===== src/rtl/led_channel_array.sv =====
// LED channel array: shared prescaler/phase counter, per-channel OFF/ON/BLINK/PWM
// with one shadow slot whose contents commit only on a phase wrap or while disabled.
module led_channel_array #(
    parameter  int NUM_CH   = 6,
    parameter  int CNT_W    = 8,
    parameter  int PRESCALE = 16,
    localparam int CH_W     = (NUM_CH > 1) ? $clog2(NUM_CH) : 1
) (
    input  logic              clk,
    input  logic              rst,
    input  logic              en,
    input  logic              cfg_valid,
    output logic              cfg_ready,
    input  logic [CH_W-1:0]   cfg_ch,
    input  logic [1:0]        cfg_mode,
    input  logic [CNT_W-1:0]  cfg_duty,
    output logic              cfg_err,
    output logic [NUM_CH-1:0] led
);

    localparam int PS_W = (PRESCALE > 1) ? $clog2(PRESCALE) : 1;

    localparam logic [PS_W-1:0] PS_LAST = PS_W'(PRESCALE - 1);
    localparam logic [CH_W:0]   CH_LIM  = (CH_W + 1)'(NUM_CH);

    localparam logic [1:0] MODE_OFF   = 2'd0;
    localparam logic [1:0] MODE_ON    = 2'd1;
    localparam logic [1:0] MODE_BLINK = 2'd2;
    localparam logic [1:0] MODE_PWM   = 2'd3;

    logic [PS_W-1:0]   presc_q, presc_d;
    logic [CNT_W-1:0]  phase_q, phase_d;
    logic              pend_v_q, pend_v_d;
    logic [CH_W-1:0]   pend_ch_q, pend_ch_d;
    logic [1:0]        pend_mode_q, pend_mode_d;
    logic [CNT_W-1:0]  pend_duty_q, pend_duty_d;
    logic [1:0]        mode_q [NUM_CH];
    logic [1:0]        mode_d [NUM_CH];
    logic [CNT_W-1:0]  duty_q [NUM_CH];
    logic [CNT_W-1:0]  duty_d [NUM_CH];
    logic              err_q, err_d;
    logic [NUM_CH-1:0] led_q, led_d;

    logic tick;
    logic wrap;
    logic accept;
    logic ch_ok;
    logic commit;

    always_comb begin
        tick   = en && (presc_q == PS_LAST);
        wrap   = tick && (&phase_q);
        accept = cfg_valid && !pend_v_q;
        ch_ok  = ({1'b0, cfg_ch} < CH_LIM);
        commit = pend_v_q && (wrap || !en);
    end

    // Disabled counters sit at zero so re-enabling restarts a clean period.
    always_comb begin
        presc_d = '0;
        phase_d = '0;
        if (en) begin
            presc_d = tick ? '0 : presc_q + 1'b1;
            phase_d = tick ? phase_q + 1'b1 : phase_q;
        end
    end

    always_comb begin
        pend_v_d    = pend_v_q;
        pend_ch_d   = pend_ch_q;
        pend_mode_d = pend_mode_q;
        pend_duty_d = pend_duty_q;
        err_d       = accept && !ch_ok;
        if (commit) begin
            pend_v_d = 1'b0;
        end
        if (accept && ch_ok) begin
            pend_v_d    = 1'b1;
            pend_ch_d   = cfg_ch;
            pend_mode_d = cfg_mode;
            pend_duty_d = cfg_duty;
        end
    end

    always_comb begin
        for (int i = 0; i < NUM_CH; i++) begin
            mode_d[i] = mode_q[i];
            duty_d[i] = duty_q[i];
            if (commit && (pend_ch_q == CH_W'(i))) begin
                mode_d[i] = pend_mode_q;
                duty_d[i] = pend_duty_q;
            end
        end
    end

    always_comb begin
        led_d = '0;
        for (int i = 0; i < NUM_CH; i++) begin
            case (mode_q[i])
                MODE_OFF:   led_d[i] = 1'b0;
                MODE_ON:    led_d[i] = 1'b1;
                MODE_BLINK: led_d[i] = phase_q[CNT_W-1];
                MODE_PWM:   led_d[i] = (phase_q < duty_q[i]);
                default:    led_d[i] = 1'b0;
            endcase
        end
        if (!en) begin
            led_d = '0;
        end
    end

    always_ff @(posedge clk) begin
        if (rst) begin
            presc_q     <= '0;
            phase_q     <= '0;
            pend_v_q    <= 1'b0;
            pend_ch_q   <= '0;
            pend_mode_q <= MODE_OFF;
            pend_duty_q <= '0;
            err_q       <= 1'b0;
            led_q       <= '0;
            for (int i = 0; i < NUM_CH; i++) begin
                mode_q[i] <= MODE_OFF;
                duty_q[i] <= '0;
            end
        end else begin
            presc_q     <= presc_d;
            phase_q     <= phase_d;
            pend_v_q    <= pend_v_d;
            pend_ch_q   <= pend_ch_d;
            pend_mode_q <= pend_mode_d;
            pend_duty_q <= pend_duty_d;
            err_q       <= err_d;
            led_q       <= led_d;
            for (int i = 0; i < NUM_CH; i++) begin
                mode_q[i] <= mode_d[i];
                duty_q[i] <= duty_d[i];
            end
        end
    end

    assign cfg_ready = !pend_v_q;
    assign cfg_err   = err_q;
    assign led       = led_q;

endmodule


===== config.mk =====
export PLATFORM = ihp-sg13g2
export DESIGN_NAME = led_channel_array
export DESIGN_NICKNAME = d
export VERILOG_FILES = /design/src/rtl/led_channel_array.sv
export SDC_FILE = /design/constraint.sdc
export NUM_CORES = 1
export LEC_CHECK = 0
export ABC_AREA = 1
export BUFFER_PORTS_ARGS = -buffer_cell sg13g2_buf_2
export CORE_MARGIN = 17
export CORE_UTILIZATION = 60
export CTS_CLUSTER_DIAMETER = 50
export CTS_CLUSTER_SIZE = 7
export DETAILED_ROUTE_END_ITERATION = 8
export GPL_TIMING_DRIVEN = 0
export PLACE_DENSITY_LB_ADDON = 0.15
export RECOVER_POWER = 50
export SLEW_MARGIN = 15
export SYNTH_ARGS = -nofsm -noshare
export SYNTH_HDL_FRONTEND = slang
export SYNTH_SLANG_ARGS = --single-unit

===== constraint.sdc =====
create_clock -name clk -period 2.9 [get_ports clk]
set_input_delay 0 -clock clk [delete_from_list [all_inputs] [get_ports clk]]
set_output_delay 0 -clock clk [all_outputs]
set_load 0.005 [all_outputs]

===== ihp-sg13g2_excerpts/config.mk =====
# Excerpt of ihp-sg13g2/config.mk
# The design's config.mk overrides what is set with ?=.
export DONT_USE_CELLS += \
sg13g2_lgcp_1 \
sg13g2_sighold \
sg13g2_slgcp_1 \
sg13g2_dfrbp_2
export CORE_MARGIN ?= 17.5
export PLACE_DENSITY ?= 0.65
export MIN_ROUTING_LAYER    ?= Metal2
export MAX_ROUTING_LAYER    ?= Metal5

===== ihp-sg13g2_excerpts/tech.lef =====
# Excerpt of ihp-sg13g2/lef/sg13g2_tech.lef
LAYER Metal2
  TYPE ROUTING ;
  DIRECTION VERTICAL ;
  PITCH 0.48 ;
  WIDTH 0.20 ;
END Metal2
LAYER Metal3
  TYPE ROUTING ;
  DIRECTION HORIZONTAL ;
  PITCH 0.42 ;
  WIDTH 0.20 ;
END Metal3
LAYER Metal4
  TYPE ROUTING ;
  DIRECTION VERTICAL ;
  PITCH 0.48 ;
  WIDTH 0.20 ;
END Metal4
LAYER Metal5
  TYPE ROUTING ;
  DIRECTION HORIZONTAL ;
  PITCH 0.42 ;
  WIDTH 0.20 ;
END Metal5
# Excerpt of ihp-sg13g2/lef/sg13g2_stdcell.lef
SITE CoreSite
  CLASS CORE ;
  SIZE 0.48 BY 3.78 ;
END CoreSite

===== ihp-sg13g2_excerpts/setRC.tcl =====
# Excerpt of ihp-sg13g2/setRC.tcl
# Resistance in kohm and capacitance in pF, per um of wire. Final timing uses extracted values instead.
set_layer_rc -layer Metal2 -resistance 2.53519E-03 -capacitance 1.69121E-04
set_layer_rc -layer Metal3 -resistance 1.54329E-03 -capacitance 1.82832E-04
set_layer_rc -layer Metal4 -resistance 6.31424E-04 -capacitance 1.66454E-04
set_layer_rc -layer Metal5 -resistance 6.84051E-04 -capacitance 8.57431E-05
set_wire_rc -signal -resistance 2.07259E-03 -capacitance 1.73072E-04
set_wire_rc -clock -resistance 2.48603E-03 -capacitance 1.44812E-04

===== ihp-sg13g2_excerpts/cells.lib =====
/* An excerpt, not the whole library; the values are those that the flow read. It holds, for a
   selection of cell families, the type with the most total area after synthesis of the first run.
   It also covers part of the worst setup path after synthesis of the first run. Delay tables are
   given for some arcs of that path. Further tables are examples, with their first few index points
   only. Other cells, attributes and tables are omitted. */
/* ihp-sg13g2/lib/sg13g2_stdcell_typ_1p20V_25C.lib */
library (sg13g2_stdcell_typ_1p20V_25C) {
  delay_model : table_lookup;
  capacitive_load_unit (1,pf);
  leakage_power_unit : "1pW";
  time_unit : "1ns";
  voltage_unit : "1V";
  nom_temperature : 25;
  nom_voltage : 1.2;
  operating_conditions (sg13g2_stdcell_typ_1p20V_25C) {
    process : 1;
    temperature : 25;
    voltage : 1.2;
  }
  power_lut_template (POWER_7x7ds1) {
    variable_1 : input_transition_time;
    variable_2 : total_output_net_capacitance;
  }
  lu_table_template (TIMING_DELAY_7x7ds1) {
    variable_1 : input_net_transition;
    variable_2 : total_output_net_capacitance;
  }
  power_lut_template (passive_POWER_7x1ds1) {
    variable_1 : input_transition_time;
  }
  cell (sg13g2_a21oi_1) {
    area : 9.072;
    cell_leakage_power : 114.477;
    pin (Y) {
      direction : "output";
      function : "!((A1*A2)+B1)";
      max_capacitance : 0.3;
    }
    pin (A1) {
      direction : "input";
      capacitance : 0.00301392;
    }
    pin (A2) {
      direction : "input";
      capacitance : 0.00304949;
    }
    pin (B1) {
      direction : "input";
      capacitance : 0.00287829;
    }
  }
  cell (sg13g2_buf_16) {
    area : 45.36;
    pin (X) {
      direction : "output";
      function : "A";
      max_capacitance : 4.8;
      timing () {
        related_pin : "A";
        timing_sense : positive_unate;
        timing_type : combinational;
        cell_rise (TIMING_DELAY_7x7ds1) {
          index_1 ("0.0186, 0.0966, 0.174, 0.3294, 0.6408, 1.263, 2.5074");
          index_2 ("0.001, 0.3744, 0.624, 1.0368, 1.728, 2.88, 4.8");
          values ( \
            "0.0559696, 0.129942, 0.174003, 0.246122, 0.366899, 0.567565, 0.901839", \
            "0.09361, 0.168776, 0.212744, 0.284899, 0.405533, 0.606663, 0.940961", \
            "0.118026, 0.195208, 0.238981, 0.311206, 0.431669, 0.632459, 0.966917", \
            "0.153532, 0.234971, 0.278392, 0.350112, 0.470125, 0.670778, 1.00496", \
            "0.20233, 0.294003, 0.336776, 0.408536, 0.527923, 0.72739, 1.06152", \
            "0.267844, 0.375442, 0.419163, 0.490642, 0.60992, 0.808407, 1.14129", \
            "0.357741, 0.487835, 0.534002, 0.609052, 0.728364, 0.926306, 1.25873" \
          );
        }
      }
    }
    pin (A) {
      direction : "input";
      capacitance : 0.0170499;
    }
  }
  cell (sg13g2_dfrbpq_1) {
    area : 48.9888;
    cell_leakage_power : 510.516;
    pin (Q) {
      direction : "output";
      function : "IQ";
      max_capacitance : 0.3;
    }
    pin (CLK) {
      direction : "input";
      capacitance : 0.00276968;
      internal_power () {
        rise_power (passive_POWER_7x1ds1) {
          index_1 ("0.0186, 0.0966, 0.174");
          values ( \
            "0.0110468, 0.0106605, 0.0106869" \
          );
        }
      }
    }
    pin (D) {
      direction : "input";
      capacitance : 0.00141962;
    }
    pin (RESET_B) {
      direction : "input";
      capacitance : 0.00508666;
    }
    ff (IQ,IQN) {
      clear : "RESET_B'";
      clocked_on : "CLK";
      next_state : "D";
    }
  }
  cell (sg13g2_inv_1) {
    area : 5.4432;
    cell_leakage_power : 63.0032;
    pin (Y) {
      direction : "output";
      function : "!(A)";
      max_capacitance : 0.3;
    }
    pin (A) {
      direction : "input";
      capacitance : 0.00286745;
    }
  }
  cell (sg13g2_nand2_1) {
    area : 7.2576;
    cell_leakage_power : 81.2456;
    pin (Y) {
      direction : "output";
      function : "!(A*B)";
      max_capacitance : 0.3;
      internal_power () {
        related_pin : "B";
        rise_power (POWER_7x7ds1) {
          index_1 ("0.0186, 0.0966");
          index_2 ("0.001, 0.0234");
          values ( \
            "0.00191815, 0.00206323", \
            "0.00176814, 0.00192937" \
          );
        }
      }
    }
    pin (A) {
      direction : "input";
      capacitance : 0.00288593;
    }
    pin (B) {
      direction : "input";
      capacitance : 0.00297812;
    }
  }
  cell (sg13g2_nand2_2) {
    area : 10.8864;
    pin (Y) {
      direction : "output";
      function : "!(A*B)";
      max_capacitance : 0.6;
      timing () {
        related_pin : "B";
        timing_sense : negative_unate;
        timing_type : combinational;
        cell_fall (TIMING_DELAY_7x7ds1) {
          index_1 ("0.0186, 0.0966, 0.174, 0.3294, 0.6408, 1.263, 2.5074");
          index_2 ("0.001, 0.0468, 0.078, 0.1296, 0.216, 0.36, 0.6");
          values ( \
            "0.0335398, 0.133185, 0.199677, 0.309473, 0.493418, 0.799786, 1.31017", \
            "0.0573555, 0.170153, 0.237361, 0.347459, 0.53152, 0.838136, 1.34871", \
            "0.0707263, 0.201703, 0.271956, 0.383336, 0.567648, 0.874229, 1.38559", \
            "0.0874377, 0.253501, 0.332187, 0.450887, 0.638709, 0.946017, 1.45676", \
            "0.109149, 0.33448, 0.431088, 0.567201, 0.771483, 1.08904, 1.60204", \
            "0.141235, 0.454795, 0.580609, 0.752435, 0.993675, 1.34648, 1.8855", \
            "0.190172, 0.620193, 0.797667, 1.02807, 1.33693, 1.76615, 2.37824" \
          );
        }
      }
    }
    pin (A) {
      direction : "input";
      capacitance : 0.00559162;
    }
    pin (B) {
      direction : "input";
      capacitance : 0.00571313;
    }
  }
  cell (sg13g2_nor2_2) {
    area : 10.8864;
    cell_leakage_power : 165.861;
    pin (Y) {
      direction : "output";
      function : "!(A+B)";
      max_capacitance : 0.3;
    }
    pin (A) {
      direction : "input";
      capacitance : 0.00580332;
    }
    pin (B) {
      direction : "input";
      capacitance : 0.00560432;
    }
  }
  cell (sg13g2_nor2b_2) {
    area : 12.7008;
    pin (Y) {
      direction : "output";
      function : "!(A+!B_N)";
      max_capacitance : 0.6;
      timing () {
        related_pin : "B_N";
        timing_sense : positive_unate;
        timing_type : combinational;
        cell_rise (TIMING_DELAY_7x7ds1) {
          index_1 ("0.0186, 0.0966, 0.174, 0.3294, 0.6408, 1.263, 2.5074");
          index_2 ("0.001, 0.0468, 0.078, 0.1296, 0.216, 0.36, 0.6");
          values ( \
            "0.0785573, 0.213982, 0.30378, 0.452294, 0.700361, 1.11411, 1.80351", \
            "0.116584, 0.252127, 0.34221, 0.490906, 0.739416, 1.15316, 1.84362", \
            "0.14183, 0.278166, 0.368214, 0.51686, 0.765546, 1.17908, 1.86885", \
            "0.178896, 0.316831, 0.406917, 0.555457, 0.803968, 1.21797, 1.90772", \
            "0.230183, 0.372619, 0.462722, 0.611102, 0.859727, 1.27363, 1.96328", \
            "0.299348, 0.451771, 0.541562, 0.690273, 0.938432, 1.35275, 2.04218", \
            "0.39223, 0.563752, 0.653312, 0.801278, 1.05065, 1.46385, 2.15312" \
          );
        }
      }
    }
    pin (A) {
      direction : "input";
      capacitance : 0.00567165;
    }
    pin (B_N) {
      direction : "input";
      capacitance : 0.00268047;
    }
  }
}

Cells and area after synthesis of the first run, for the excerpt's cell types
Cells by type
  dfrbpq_1: count 93, area 4556.0 sq um
  nand2_1: count 91, area 660.4 sq um
  nor2_2: count 43, area 468.1 sq um
  a21oi_1: count 39, area 353.8 sq um
  inv_1: count 65, area 353.8 sq um
  nor2b_2: count 22, area 279.4 sq um
  nand2_2: count 25, area 272.2 sq um
  buf_16: count 2, area 90.7 sq um
  other types (18): count 242, area 2305.3 sq um
  total: count 622, area 9339.8 sq um

Worst setup path after synthesis of the first run, arc by arc
OpenSTA, ideal clock, no wires.
Launch
  path type: reg-to-reg
  clock arrival at the launching flip-flop: 0.0000 ns
Arcs
  dfrbpq_1: pins CLK -> Q, edges rise -> rise, input slew 0.0000 ns, load capacitance 0.0173 pF, cell delay 0.1948 ns, output arrival 0.1948 ns
  buf_16: pins A -> X, edges rise -> rise, input slew 0.0798 ns, load capacitance 0.0371 pF, cell delay 0.0928 ns, output arrival 0.2876 ns
  nand2_2: pins B -> Y, edges rise -> fall, input slew 0.0260 ns, load capacitance 0.0022 pF, cell delay 0.0384 ns, output arrival 0.3260 ns
  nand2b_2: pins A_N -> Y, edges fall -> fall, input slew 0.0207 ns, load capacitance 0.0055 pF, cell delay 0.0954 ns, output arrival 0.4213 ns
  nor2_2: pins B -> Y, edges fall -> rise, input slew 0.0328 ns, load capacitance 0.0090 pF, cell delay 0.0602 ns, output arrival 0.4815 ns
  nand2_2: pins B -> Y, edges rise -> fall, input slew 0.0602 ns, load capacitance 0.0142 pF, cell delay 0.0770 ns, output arrival 0.5585 ns
  nand2_2: pins A -> Y, edges fall -> rise, input slew 0.0641 ns, load capacitance 0.0029 pF, cell delay 0.0346 ns, output arrival 0.5931 ns
  nand3_1: pins A -> Y, edges rise -> fall, input slew 0.0255 ns, load capacitance 0.0055 pF, cell delay 0.0739 ns, output arrival 0.6670 ns
  nor2b_2: pins A -> Y, edges fall -> rise, input slew 0.0736 ns, load capacitance 0.0288 pF, cell delay 0.1342 ns, output arrival 0.8012 ns
  nand2_2: pins A -> Y, edges rise -> fall, input slew 0.1396 ns, load capacitance 0.0084 pF, cell delay 0.0770 ns, output arrival 0.8782 ns
  buf_8: pins A -> X, edges fall -> fall, input slew 0.0575 ns, load capacitance 0.0550 pF, cell delay 0.1008 ns, output arrival 0.9790 ns
  nand2b_2: pins B -> Y, edges fall -> rise, input slew 0.0370 ns, load capacitance 0.0027 pF, cell delay 0.0273 ns, output arrival 1.0063 ns
  nor2b_2: pins B_N -> Y, edges rise -> rise, input slew 0.0252 ns, load capacitance 0.0014 pF, cell delay 0.0830 ns, output arrival 1.0893 ns
End of the path
  data arrival time: 1.0893 ns
  required time: 2.7805 ns
  setup slack: 1.6912 ns

==> report_table.html, run 1 <==
<table>
<tr><th>Metric</th><th>Value</th></tr>
<tr><th colspan="2">Worst setup path</th></tr>
<tr><td>Worst reg-to-reg path cell count</td><td>12</td></tr>
<tr><td>Critical Path Sink</td><td>duty_q[5][4]</td></tr>
<tr><td>Req. time, crit path</td><td>around 3.1 ns</td></tr>
<tr><td>Critical path endpoint category</td><td>flip-flop</td></tr>
<tr><td>Worst-path fanout max</td><td>8</td></tr>
<tr><td>Arrival time reported for the critical path endpoint</td><td>~2.2 ns</td></tr>
<tr><td>Crit path launch</td><td>phase_q[5]</td></tr>
<tr><td>Crit Path Category</td><td>flip-flop to flip-flop</td></tr>
<tr><td>Reg2reg end</td><td>duty_q[5][4]</td></tr>
<tr><td>Startpoint of the worst-slack reg-to-reg timing path</td><td>phase_q[5]</td></tr>
<tr><td>Setup slack on the worst flop-to-flop path</td><td>~0.9 ns</td></tr>
<tr><td>Type of origin of the critical path</td><td>flip-flop</td></tr>
<tr><th colspan="2">STA</th></tr>
<tr><td>Highest Clock Rate</td><td>between 500 and 600 MHz</td></tr>
<tr><td>RSZ-0062 raised after global routing</td><td>false</td></tr>
<tr><td>Worst-Margin Slew</td><td>0.289 ns</td></tr>
<tr><td>Number of endpoints failing setup at the final stage</td><td>0</td></tr>
<tr><td>Final clock skew</td><td>approximately 0.0036 ns</td></tr>
<tr><td>Number of max-fanout violations in the final report</td><td>1</td></tr>
<tr><td>Post-route minimum period</td><td>around 2.0 ns</td></tr>
<tr><td>Worst max-slew margin expressed relative to the limit</td><td>between 80% and 90%</td></tr>
<tr><td>Ratio of final minimum period to clock period</td><td>around 70%</td></tr>
<tr><td>Number of pins with negative max-slew slack in the final report</td><td>0</td></tr>
<tr><td>Sum of negative setup slack</td><td>0 ns</td></tr>
<tr><td>Final hold violation count</td><td>0</td></tr>
<tr><th colspan="2">Logic synthesis</th></tr>
<tr><td>Multiplexer share of the synthesized area</td><td>0%</td></tr>
<tr><td>Yosys top cell by area</td><td>sg13g2_dfrbpq_1</td></tr>
<tr><td>Main combinational cell family by area after synthesis</td><td>simple AND/OR/NAND/NOR gates</td></tr>
<tr><td>FF+latch count, synth</td><td>93</td></tr>
<tr><td>Top cells by area in the synthesized netlist</td><td>sg13g2_dfrbpq_1 49%, sg13g2_nand2_1 7.1%, sg13g2_nor2_2 5.0%</td></tr>
<tr><td>Compound-cell area share of the yosys netlist</td><td>under 10%</td></tr>
<tr><td>Count of mapped cells out of synthesis</td><td>622</td></tr>
<tr><td>Most common cell in the synthesized netlist</td><td>sg13g2_dfrbpq_1</td></tr>
<tr><td>Count of yosys warnings during synthesis</td><td>1</td></tr>
<tr><td>Most used DFF post-synth</td><td>sg13g2_dfrbpq_1</td></tr>
<tr><td>Distinct cell type count after synthesis</td><td>26</td></tr>
<tr><td>Share of the synthesized area in the top cell type</td><td>around 49%</td></tr>
<tr><td>Total standard cell area after synthesis</td><td>approximately 9300 um2</td></tr>
<tr><td>Synthesized-area fraction occupied by xor and xnor cells</td><td>less than 1%</td></tr>
<tr><td>Basic-gate share of the synthesized area counting and, or, nand and nor cells</td><td>33.2%</td></tr>
<tr><td>Portion of the post-synthesis area used by sequential elements</td><td>between 40% and 50%</td></tr>
<tr><td>Average cell area after synthesis</td><td>between 15 and 20 um2</td></tr>
<tr><td>Leading cell types by count after synthesis</td><td>93 x sg13g2_dfrbpq_1, 91 x sg13g2_nand2_1, 65 x sg13g2_inv_1, 60 x sg13g2_nor2_1, 46 x sg13g2_nor3_1</td></tr>
<tr><th colspan="2">Clocking</th></tr>
<tr><td>Clock insertion delay at the later pin of the skew report</td><td>approximately 0.34 ns</td></tr>
<tr><td>Number of buffers between clock root and the deepest sink</td><td>2</td></tr>
<tr><td>Post CTS Setup Buffer Count</td><td>0</td></tr>
<tr><td>Count of instances resized after the clock tree is built</td><td>0</td></tr>
<tr><td>Quantity of hold-fixing buffers added after cts</td><td>17</td></tr>
<tr><td>Post-CTS clock slew at the launch and capture registers of the worst setup and hold paths</td><td>about 0.04 ns</td></tr>
<tr><td>Clock buffers created by TritonCTS</td><td>17</td></tr>
<tr><td>CTS root buf</td><td>sg13g2_buf_4</td></tr>
<tr><td>Clock tree from TritonCTS</td><td>built</td></tr>
<tr><td>CTS H-Tree Depth</td><td>4</td></tr>
<tr><td>Sink count of the clock tree</td><td>93</td></tr>
<tr><th colspan="2">Die</th></tr>
<tr><td>Die area</td><td>between 20000 and 30000 um2</td></tr>
<tr><td>Floorplan row count</td><td>32</td></tr>
<tr><td>Height of the chip</td><td>between 150 and 200 um</td></tr>
<tr><td>Number of well-tap cells placed</td><td>0</td></tr>
<tr><td>Number of primary I/O pins</td><td>25</td></tr>
<tr><td>Area inside the core boundary</td><td>between 15000 and 20000 um2</td></tr>
<tr><td>Initial Utilization</td><td>around 62%</td></tr>
<tr><td>Horizontal die dimension</td><td>approximately 160 um</td></tr>
<tr><th colspan="2">Routing</th></tr>
<tr><td>Wire length reported by the detailed router</td><td>18.2 mm</td></tr>
<tr><td>DRC violations left</td><td>0</td></tr>
<tr><td>Number of nets with antenna violations after routing</td><td>0</td></tr>
<tr><td>Routed len/inst</td><td>roughly 23 um</td></tr>
<tr><td>Post-DR vias/cell</td><td>~5.6</td></tr>
<tr><td>DR vias</td><td>4519</td></tr>
<tr><td>DRC marker count from the first detailed-route iteration</td><td>about 330</td></tr>
<tr><td>Number of iterations in the first detailed-routing pass</td><td>5</td></tr>
<tr><th colspan="2">Job</th></tr>
<tr><td>Number of max-capacitance violations reported</td><td>0</td></tr>
<tr><th colspan="2">Finish</th></tr>
<tr><td>Total number of nets in the final design</td><td>820</td></tr>
<tr><td>Share of layout cells above drive strength 1</td><td>16.0%</td></tr>
<tr><td>Relative area change from synthesis to final layout</td><td>17.8%</td></tr>
<tr><td>Number of diodes added for antenna fixing</td><td>0</td></tr>
<tr><td>Final cell count without fillers</td><td>around 800</td></tr>
<tr><th colspan="2">Hold path</th></tr>
<tr><td>Min-Delay Path Depth</td><td>5</td></tr>
<tr><td>Class of the most critical hold timing path</td><td>primary input to flip-flop</td></tr>
<tr><th colspan="2">Pwr</th></tr>
<tr><td>Cell Pwr Density</td><td>between 200 and 250 nW/um2</td></tr>
<tr><td>Static Leakage</td><td>around 310 nW</td></tr>
<tr><td>Worst ir drop on vdd</td><td>7.02 mV</td></tr>
<tr><th colspan="2">Global routing</th></tr>
<tr><td>Wire length of the first global-routing pass</td><td>a little under 30 mm</td></tr>
<tr><td>Initial antenna violation count</td><td>0</td></tr>
<tr><td>Remaining global-route overflow</td><td>0</td></tr>
<tr><td>Largest net degree at the start of global routing</td><td>17</td></tr>
<tr><td>Global Route Usage Sum</td><td>between 10% and 20%</td></tr>
<tr><td>Number of global-route vias before repair</td><td>between 4000 and 5000</td></tr>
<tr><th colspan="2">Place</th></tr>
<tr><td>Number of cells after detailed placement</td><td>767</td></tr>
<tr><td>Routability-driven placement congestion ratio</td><td>between 0.5 and 0.6</td></tr>
<tr><td>Input/output buffers</td><td>23</td></tr>
<tr><td>HPWL Detailed</td><td>about 14 mm</td></tr>
<tr><th colspan="2">Outcome</th></tr>
<tr><td>Run status</td><td>finished, violations left</td></tr>
<tr><td>Violations in the final reports</td><td>max-fanout violations</td></tr>
</table>
critical path, stage by stage (launching register included):
cell and delay, ns:
sg13g2_dfrbpq_1 0.21, sg13g2_buf_16 0.09, sg13g2_buf_1 0.18, sg13g2_nand2_1 0.10
sg13g2_nand2b_2 0.12, sg13g2_nor2_2 0.06, sg13g2_nand2_1 0.16, sg13g2_a21oi_1 0.18
sg13g2_nand3_1 0.25, sg13g2_buf_1 0.18, sg13g2_buf_1 0.22, sg13g2_nor2_2 0.08
sg13g2_nor3_1 0.05
logic make-up (layout without fill, tap and decap cells):
logic type | after synthesis | count (layout)
AO/OA/AOI/OAI | 82 | 82
XOR/XNOR | 3 | 3
buffers and inverters | 99 | 189
flip-flops | 93 | 93
other | 1 | 93
AND/OR/NAND/NOR | 344 | 344
state kept, by name, indices dropped and copies added (netlist names):
name,count
duty_q,48
mode_q,12
pend_duty_q,8
phase_q,8
led,6
presc_q,4
pend_ch_q,3
pend_mode_q,2
cfg_err,1
pend_v_q,1
layer usage:
metal	vias to the layer above	global-route usage [%]	wire length, um
Metal3	211	13.3	6650
Metal4	2	0.553	1450
Metal1	2338	-	-
Metal5	-	0	4
Metal2	1968	28.8	10100
per-stage QoR:
stage               setup slack, ns  hold slack, ns  utilization, %  area [um2]  power [W]
floorplan                      1.69          0.0994               -       10000    0.00189
finish                        0.901           0.135            73.2       11000    0.00268
detailed placement             1.05           0.177            69.4       10400    0.00194
global placement               1.51           0.167            67.9       10200    0.00193
global route                  0.709           0.149            73.2       11000    0.00276
CTS                            1.03          0.0984            74.0       11100    0.00269
how the worst min path moves through the flow:
stage          slack (ns)             end       from
2_1_floorplan         0.1         cfg_err  cfg_ch[2]
3_3_place_gp         0.17         cfg_err  cfg_valid
3_5_place_dp         0.18         cfg_err  cfg_valid
4_1_cts               0.1  pend_mode_q[1]  cfg_ch[2]
5_1_grt              0.15  pend_duty_q[7]  cfg_ch[2]
6_report             0.14  pend_duty_q[0]  cfg_ch[2]
cell type report:
class                      count  area, um2
sequential                    93       4560
fill                         725       4030
multi-input combinational    429       3870
timing repair buffer          70        688
tie                           93        675
buffer                        30        408
inverter                      69        397
clock buffer                  17        392
clock inverter                 3       16.3
where the power goes:
| part | switching [W] | internal [W] |
|---|---|---|
| Clock | 0.000322 | 0.000419 |
| Combinational | 0.0000902 | 0.0000538 |
| Sequential | 0.0000249 | 0.00177 |
| Total | 0.000437 | 0.00224 |
cells in the final DEF (no fill, tap or decap), drive strengths merged:
cell,count
nor2b,25
buf,100
dfrbpq,93
a22oi,20
nor3,48
tiehi,93
nand2b,19
nor2,103
and3,1
xnor2,3
dlygate4sd3,17
nor4,1
nand2,116
nand3,31
a21oi,40
o21ai,22
inv,72
Note: power is estimated with default switching activity, not from simulation.
==> run 2, diff against run 1 <==
clock period = 2 ns   (was 2.9 ns; I/O delays follow)
==> run 2 against run 1 <==
Compared with the run above: the run still ends with max-fanout violations unresolved; total power increased by 45%; via count down 0.20%; wire length is 0.33% higher; sequential power rose by 44%; setup slack worse by 0.77 ns; sequential share of layout area shrank 0.11 points; hold slack gained 0.00060 ns; combinational power grew 46%; largest cell class unchanged; highest routed layer is now Metal4.
==> report_table.html, run 2 (synthesis results as in run 1) <==
<table>
<tr><th>Metric</th><th>Value</th></tr>
<tr><th colspan="2">Routing</th></tr>
<tr><td>Routed len/inst</td><td>about 23 um</td></tr>
<tr><td>DR vias</td><td>between 4000 and 5000</td></tr>
<tr><td>Post-DR vias/cell</td><td>around 5.6</td></tr>
<tr><td>Wire length reported by the detailed router</td><td>between 15 and 20 mm</td></tr>
<tr><td>Number of nets with antenna violations after routing</td><td>0</td></tr>
<tr><td>Number of iterations in the first detailed-routing pass</td><td>4</td></tr>
<tr><td>DRC violations left</td><td>0</td></tr>
<tr><td>Metal4 wire length</td><td>between 1.5 and 2 mm</td></tr>
<tr><td>DRC marker count from the first detailed-route iteration</td><td>308</td></tr>
<tr><td>Metal2 Routed Length</td><td>slightly above 10 mm</td></tr>
<tr><td>Metal3 wire length</td><td>between 6 and 7 mm</td></tr>
<tr><th colspan="2">Hold path</th></tr>
<tr><td>Hold Startpoint</td><td>cfg_ch[2]</td></tr>
<tr><td>Class of the most critical hold timing path</td><td>primary input to flip-flop</td></tr>
<tr><td>Min-Delay Path Depth</td><td>5</td></tr>
<tr><td>Hold worst-path end</td><td>pend_duty_q[0]</td></tr>
<tr><th colspan="2">Die</th></tr>
<tr><td>Initial Utilization</td><td>between 60% and 70%</td></tr>
<tr><td>Area inside the core boundary</td><td>around 15000 um2</td></tr>
<tr><td>Die area</td><td>around 25000 um2</td></tr>
<tr><td>Floorplan row count</td><td>32</td></tr>
<tr><td>Horizontal die dimension</td><td>approximately 160 um</td></tr>
<tr><td>Height of the chip</td><td>about 160 um</td></tr>
<tr><td>Number of primary I/O pins</td><td>25</td></tr>
<tr><td>Number of well-tap cells placed</td><td>0</td></tr>
<tr><th colspan="2">STA</th></tr>
<tr><td>Ratio of final minimum period to clock period</td><td>slightly above 90%</td></tr>
<tr><td>Highest Clock Rate</td><td>around 530 MHz</td></tr>
<tr><td>Sum of negative setup slack</td><td>0 ns</td></tr>
<tr><td>Final hold violation count</td><td>0</td></tr>
<tr><td>RSZ-0062 raised after global routing</td><td>false</td></tr>
<tr><td>Worst max-slew margin expressed relative to the limit</td><td>about 89%</td></tr>
<tr><td>Number of pins with negative max-slew slack in the final report</td><td>0</td></tr>
<tr><td>Final clock skew</td><td>approximately 0.0038 ns</td></tr>
<tr><td>Number of endpoints failing setup at the final stage</td><td>0</td></tr>
<tr><td>Number of max-fanout violations in the final report</td><td>1</td></tr>
<tr><td>Worst-Margin Slew</td><td>between 0.2 and 0.3 ns</td></tr>
<tr><td>Post-route minimum period</td><td>about 1.9 ns</td></tr>
<tr><th colspan="2">Clocking</th></tr>
<tr><td>Post CTS Setup Buffer Count</td><td>0</td></tr>
<tr><td>Clock buffers created by TritonCTS</td><td>17</td></tr>
<tr><td>Sink count of the clock tree</td><td>93</td></tr>
<tr><td>CTS root buf</td><td>sg13g2_buf_4</td></tr>
<tr><td>Post-CTS clock slew at the launch and capture registers of the worst setup and hold paths</td><td>0.04 ns</td></tr>
<tr><td>Clock tree from TritonCTS</td><td>built</td></tr>
<tr><td>Number of buffers between clock root and the deepest sink</td><td>2</td></tr>
<tr><td>CTS H-Tree Depth</td><td>4</td></tr>
<tr><td>Clock insertion delay at the later pin of the skew report</td><td>between 0.3 and 0.4 ns</td></tr>
<tr><th colspan="2">Finish</th></tr>
<tr><td>Commonest cells after routing, fill and taps aside</td><td>94 x sg13g2_nand2_1, 93 x sg13g2_dfrbpq_1, 93 x sg13g2_tiehi</td></tr>
<tr><td>Relative area change from synthesis to final layout</td><td>18.1%</td></tr>
<tr><td>Share of layout cells above drive strength 1</td><td>about 17%</td></tr>
<tr><td>Top register by number of flip-flops</td><td>duty_q</td></tr>
<tr><td>Total number of nets in the final design</td><td>between 800 and 900</td></tr>
<tr><td>Largest register FFs</td><td>between 40 and 50</td></tr>
<tr><td>Final Core Density</td><td>73.4%</td></tr>
<tr><td>Number of diodes added for antenna fixing</td><td>0</td></tr>
<tr><td>Largest registers in the final layout</td><td>duty_q: 48 flops, mode_q: 12 flops</td></tr>
<tr><td>Fin area</td><td>approximately 11000 um2</td></tr>
<tr><td>Commonest non-fill, non-tap cell in the layout</td><td>sg13g2_nand2_1</td></tr>
<tr><th colspan="2">Worst setup path</th></tr>
<tr><td>Crit path launch</td><td>phase_q[5]</td></tr>
<tr><td>Req. time, crit path</td><td>2.21 ns</td></tr>
<tr><td>Worst reg-to-reg path cell count</td><td>12</td></tr>
<tr><td>Type of origin of the critical path</td><td>flip-flop</td></tr>
<tr><td>Startpoint of the worst-slack reg-to-reg timing path</td><td>phase_q[5]</td></tr>
<tr><td>Critical path endpoint category</td><td>flip-flop</td></tr>
<tr><td>Reg2reg end</td><td>duty_q[1][0]</td></tr>
<tr><td>Arrival time reported for the critical path endpoint</td><td>roughly 2.1 ns</td></tr>
<tr><td>Setup slack on the worst flop-to-flop path</td><td>around 0.13 ns</td></tr>
<tr><td>Crit Path Category</td><td>flip-flop to flip-flop</td></tr>
<tr><td>Worst-path fanout max</td><td>8</td></tr>
<tr><th colspan="2">Global routing</th></tr>
<tr><td>Initial antenna violation count</td><td>0</td></tr>
<tr><td>Global Route Usage Sum</td><td>10.2%</td></tr>
<tr><td>Largest net degree at the start of global routing</td><td>17</td></tr>
<tr><td>Number of global-route vias before repair</td><td>between 4000 and 5000</td></tr>
<tr><td>Wire length of the first global-routing pass</td><td>slightly below 30 mm</td></tr>
<tr><td>Remaining global-route overflow</td><td>0</td></tr>
<tr><th colspan="2">Pwr</th></tr>
<tr><td>Switching share of total power</td><td>roughly 16%</td></tr>
<tr><td>Cell Pwr Density</td><td>~350 nW/um2</td></tr>
<tr><td>Clock share of power</td><td>~28%</td></tr>
<tr><td>Int Pwr</td><td>between 0.003 and 0.004 W</td></tr>
<tr><td>Static Leakage</td><td>about 310 nW</td></tr>
<tr><td>Worst ir drop on vdd</td><td>a little over 10 mV</td></tr>
<tr><td>Power dissipated by switching net loads</td><td>roughly 0.00063 W</td></tr>
<tr><td>Sequential share of power</td><td>67.0%</td></tr>
<tr><td>Combinational cell fraction of total power</td><td>roughly 5.4%</td></tr>
<tr><th colspan="2">Place</th></tr>
<tr><td>Routability-driven placement congestion ratio</td><td>approximately 0.51</td></tr>
<tr><td>Input/output buffers</td><td>23</td></tr>
<tr><td>HPWL Detailed</td><td>14.3 mm</td></tr>
<tr><td>Placed standard-cell area</td><td>between 10000 and 15000 um2</td></tr>
<tr><th colspan="2">Job</th></tr>
<tr><td>Number of max-capacitance violations reported</td><td>0</td></tr>
<tr><th colspan="2">Outcome</th></tr>
<tr><td>Violations in the final reports</td><td>max-fanout violations</td></tr>
<tr><td>Run status</td><td>finished, violations left</td></tr>
</table>
## run 2: metrics by stage
| step | std cells | total power (W) | setup slack [ns] | hold slack (ns) |
|---|---|---|---|---|
| finish | 804 | 0.00389 | 0.129 | 0.136 |
| global route | 804 | 0.00401 | 0.00863 | 0.149 |
| CTS | 804 | 0.00391 | 0.133 | 0.0984 |
| detailed placement | 767 | 0.00282 | 0.154 | 0.177 |
| global placement | 737 | 0.00280 | 0.614 | 0.167 |
| floorplan | 714 | 0.00275 | 0.791 | 0.0994 |
## run 2: worst max path at each step
stage               cells after the start            to  slack (ns)
global placement                       10  mode_q[5][0]        0.61
detailed placement                     12  duty_q[5][1]        0.15
floorplan                              12  duty_q[3][2]        0.79
CTS                                    12  duty_q[5][1]        0.13
finish                                 12  duty_q[1][0]        0.13
global route                           12  duty_q[0][1]       0.009
## run 2: metal layers
metal   GRT usage (%)  up-vias  share of wire, %
Metal1              -     2338                 -
Metal2           28.8     1974                55
Metal3           13.3      198                37
Metal4          0.553        0               8.2
Metal5              0        -                 0
## run 2: final cells by class
cell class                 count  area [um2]
inverter                      69         397
multi-input combinational    429        3890
clock buffer                  17         392
tie                           93         675
sequential                    93        4560
timing repair buffer          70         689
clock inverter                 3        16.3
buffer                        30         415
fill                         719        4000
## run 2: timing repair
item	CTS	global route
hold endpoints to repair	16	0
resized for setup	0	1
setup endpoints to repair	0	3
hold buffers	17	0
## run 2: worst max-delay path, stage by stage, from the launching register on
cell and delay, ns:
sg13g2_dfrbpq_1 0.21, sg13g2_buf_16 0.09, sg13g2_buf_1 0.18, sg13g2_nand2_2 0.09, sg13g2_nand2b_2 0.11, sg13g2_nor2_2 0.07, sg13g2_nand2_2 0.12, sg13g2_a21oi_2 0.11
sg13g2_nand3_1 0.21, sg13g2_buf_1 0.18, sg13g2_buf_1 0.22, sg13g2_nor2_2 0.08, sg13g2_nor3_1 0.06
## run 2: power by group through the flow
stage	combinational (W)	sequential, W	clock (W)
after global routing	0.000236	0.00261	0.00117
final	0.000210	0.00260	0.00108
after floorplan	0.000126	0.00262	0
after detailed placement	0.000185	0.00263	0
after CTS	0.000206	0.00260	0.00110
after global placement	0.000169	0.00263	0
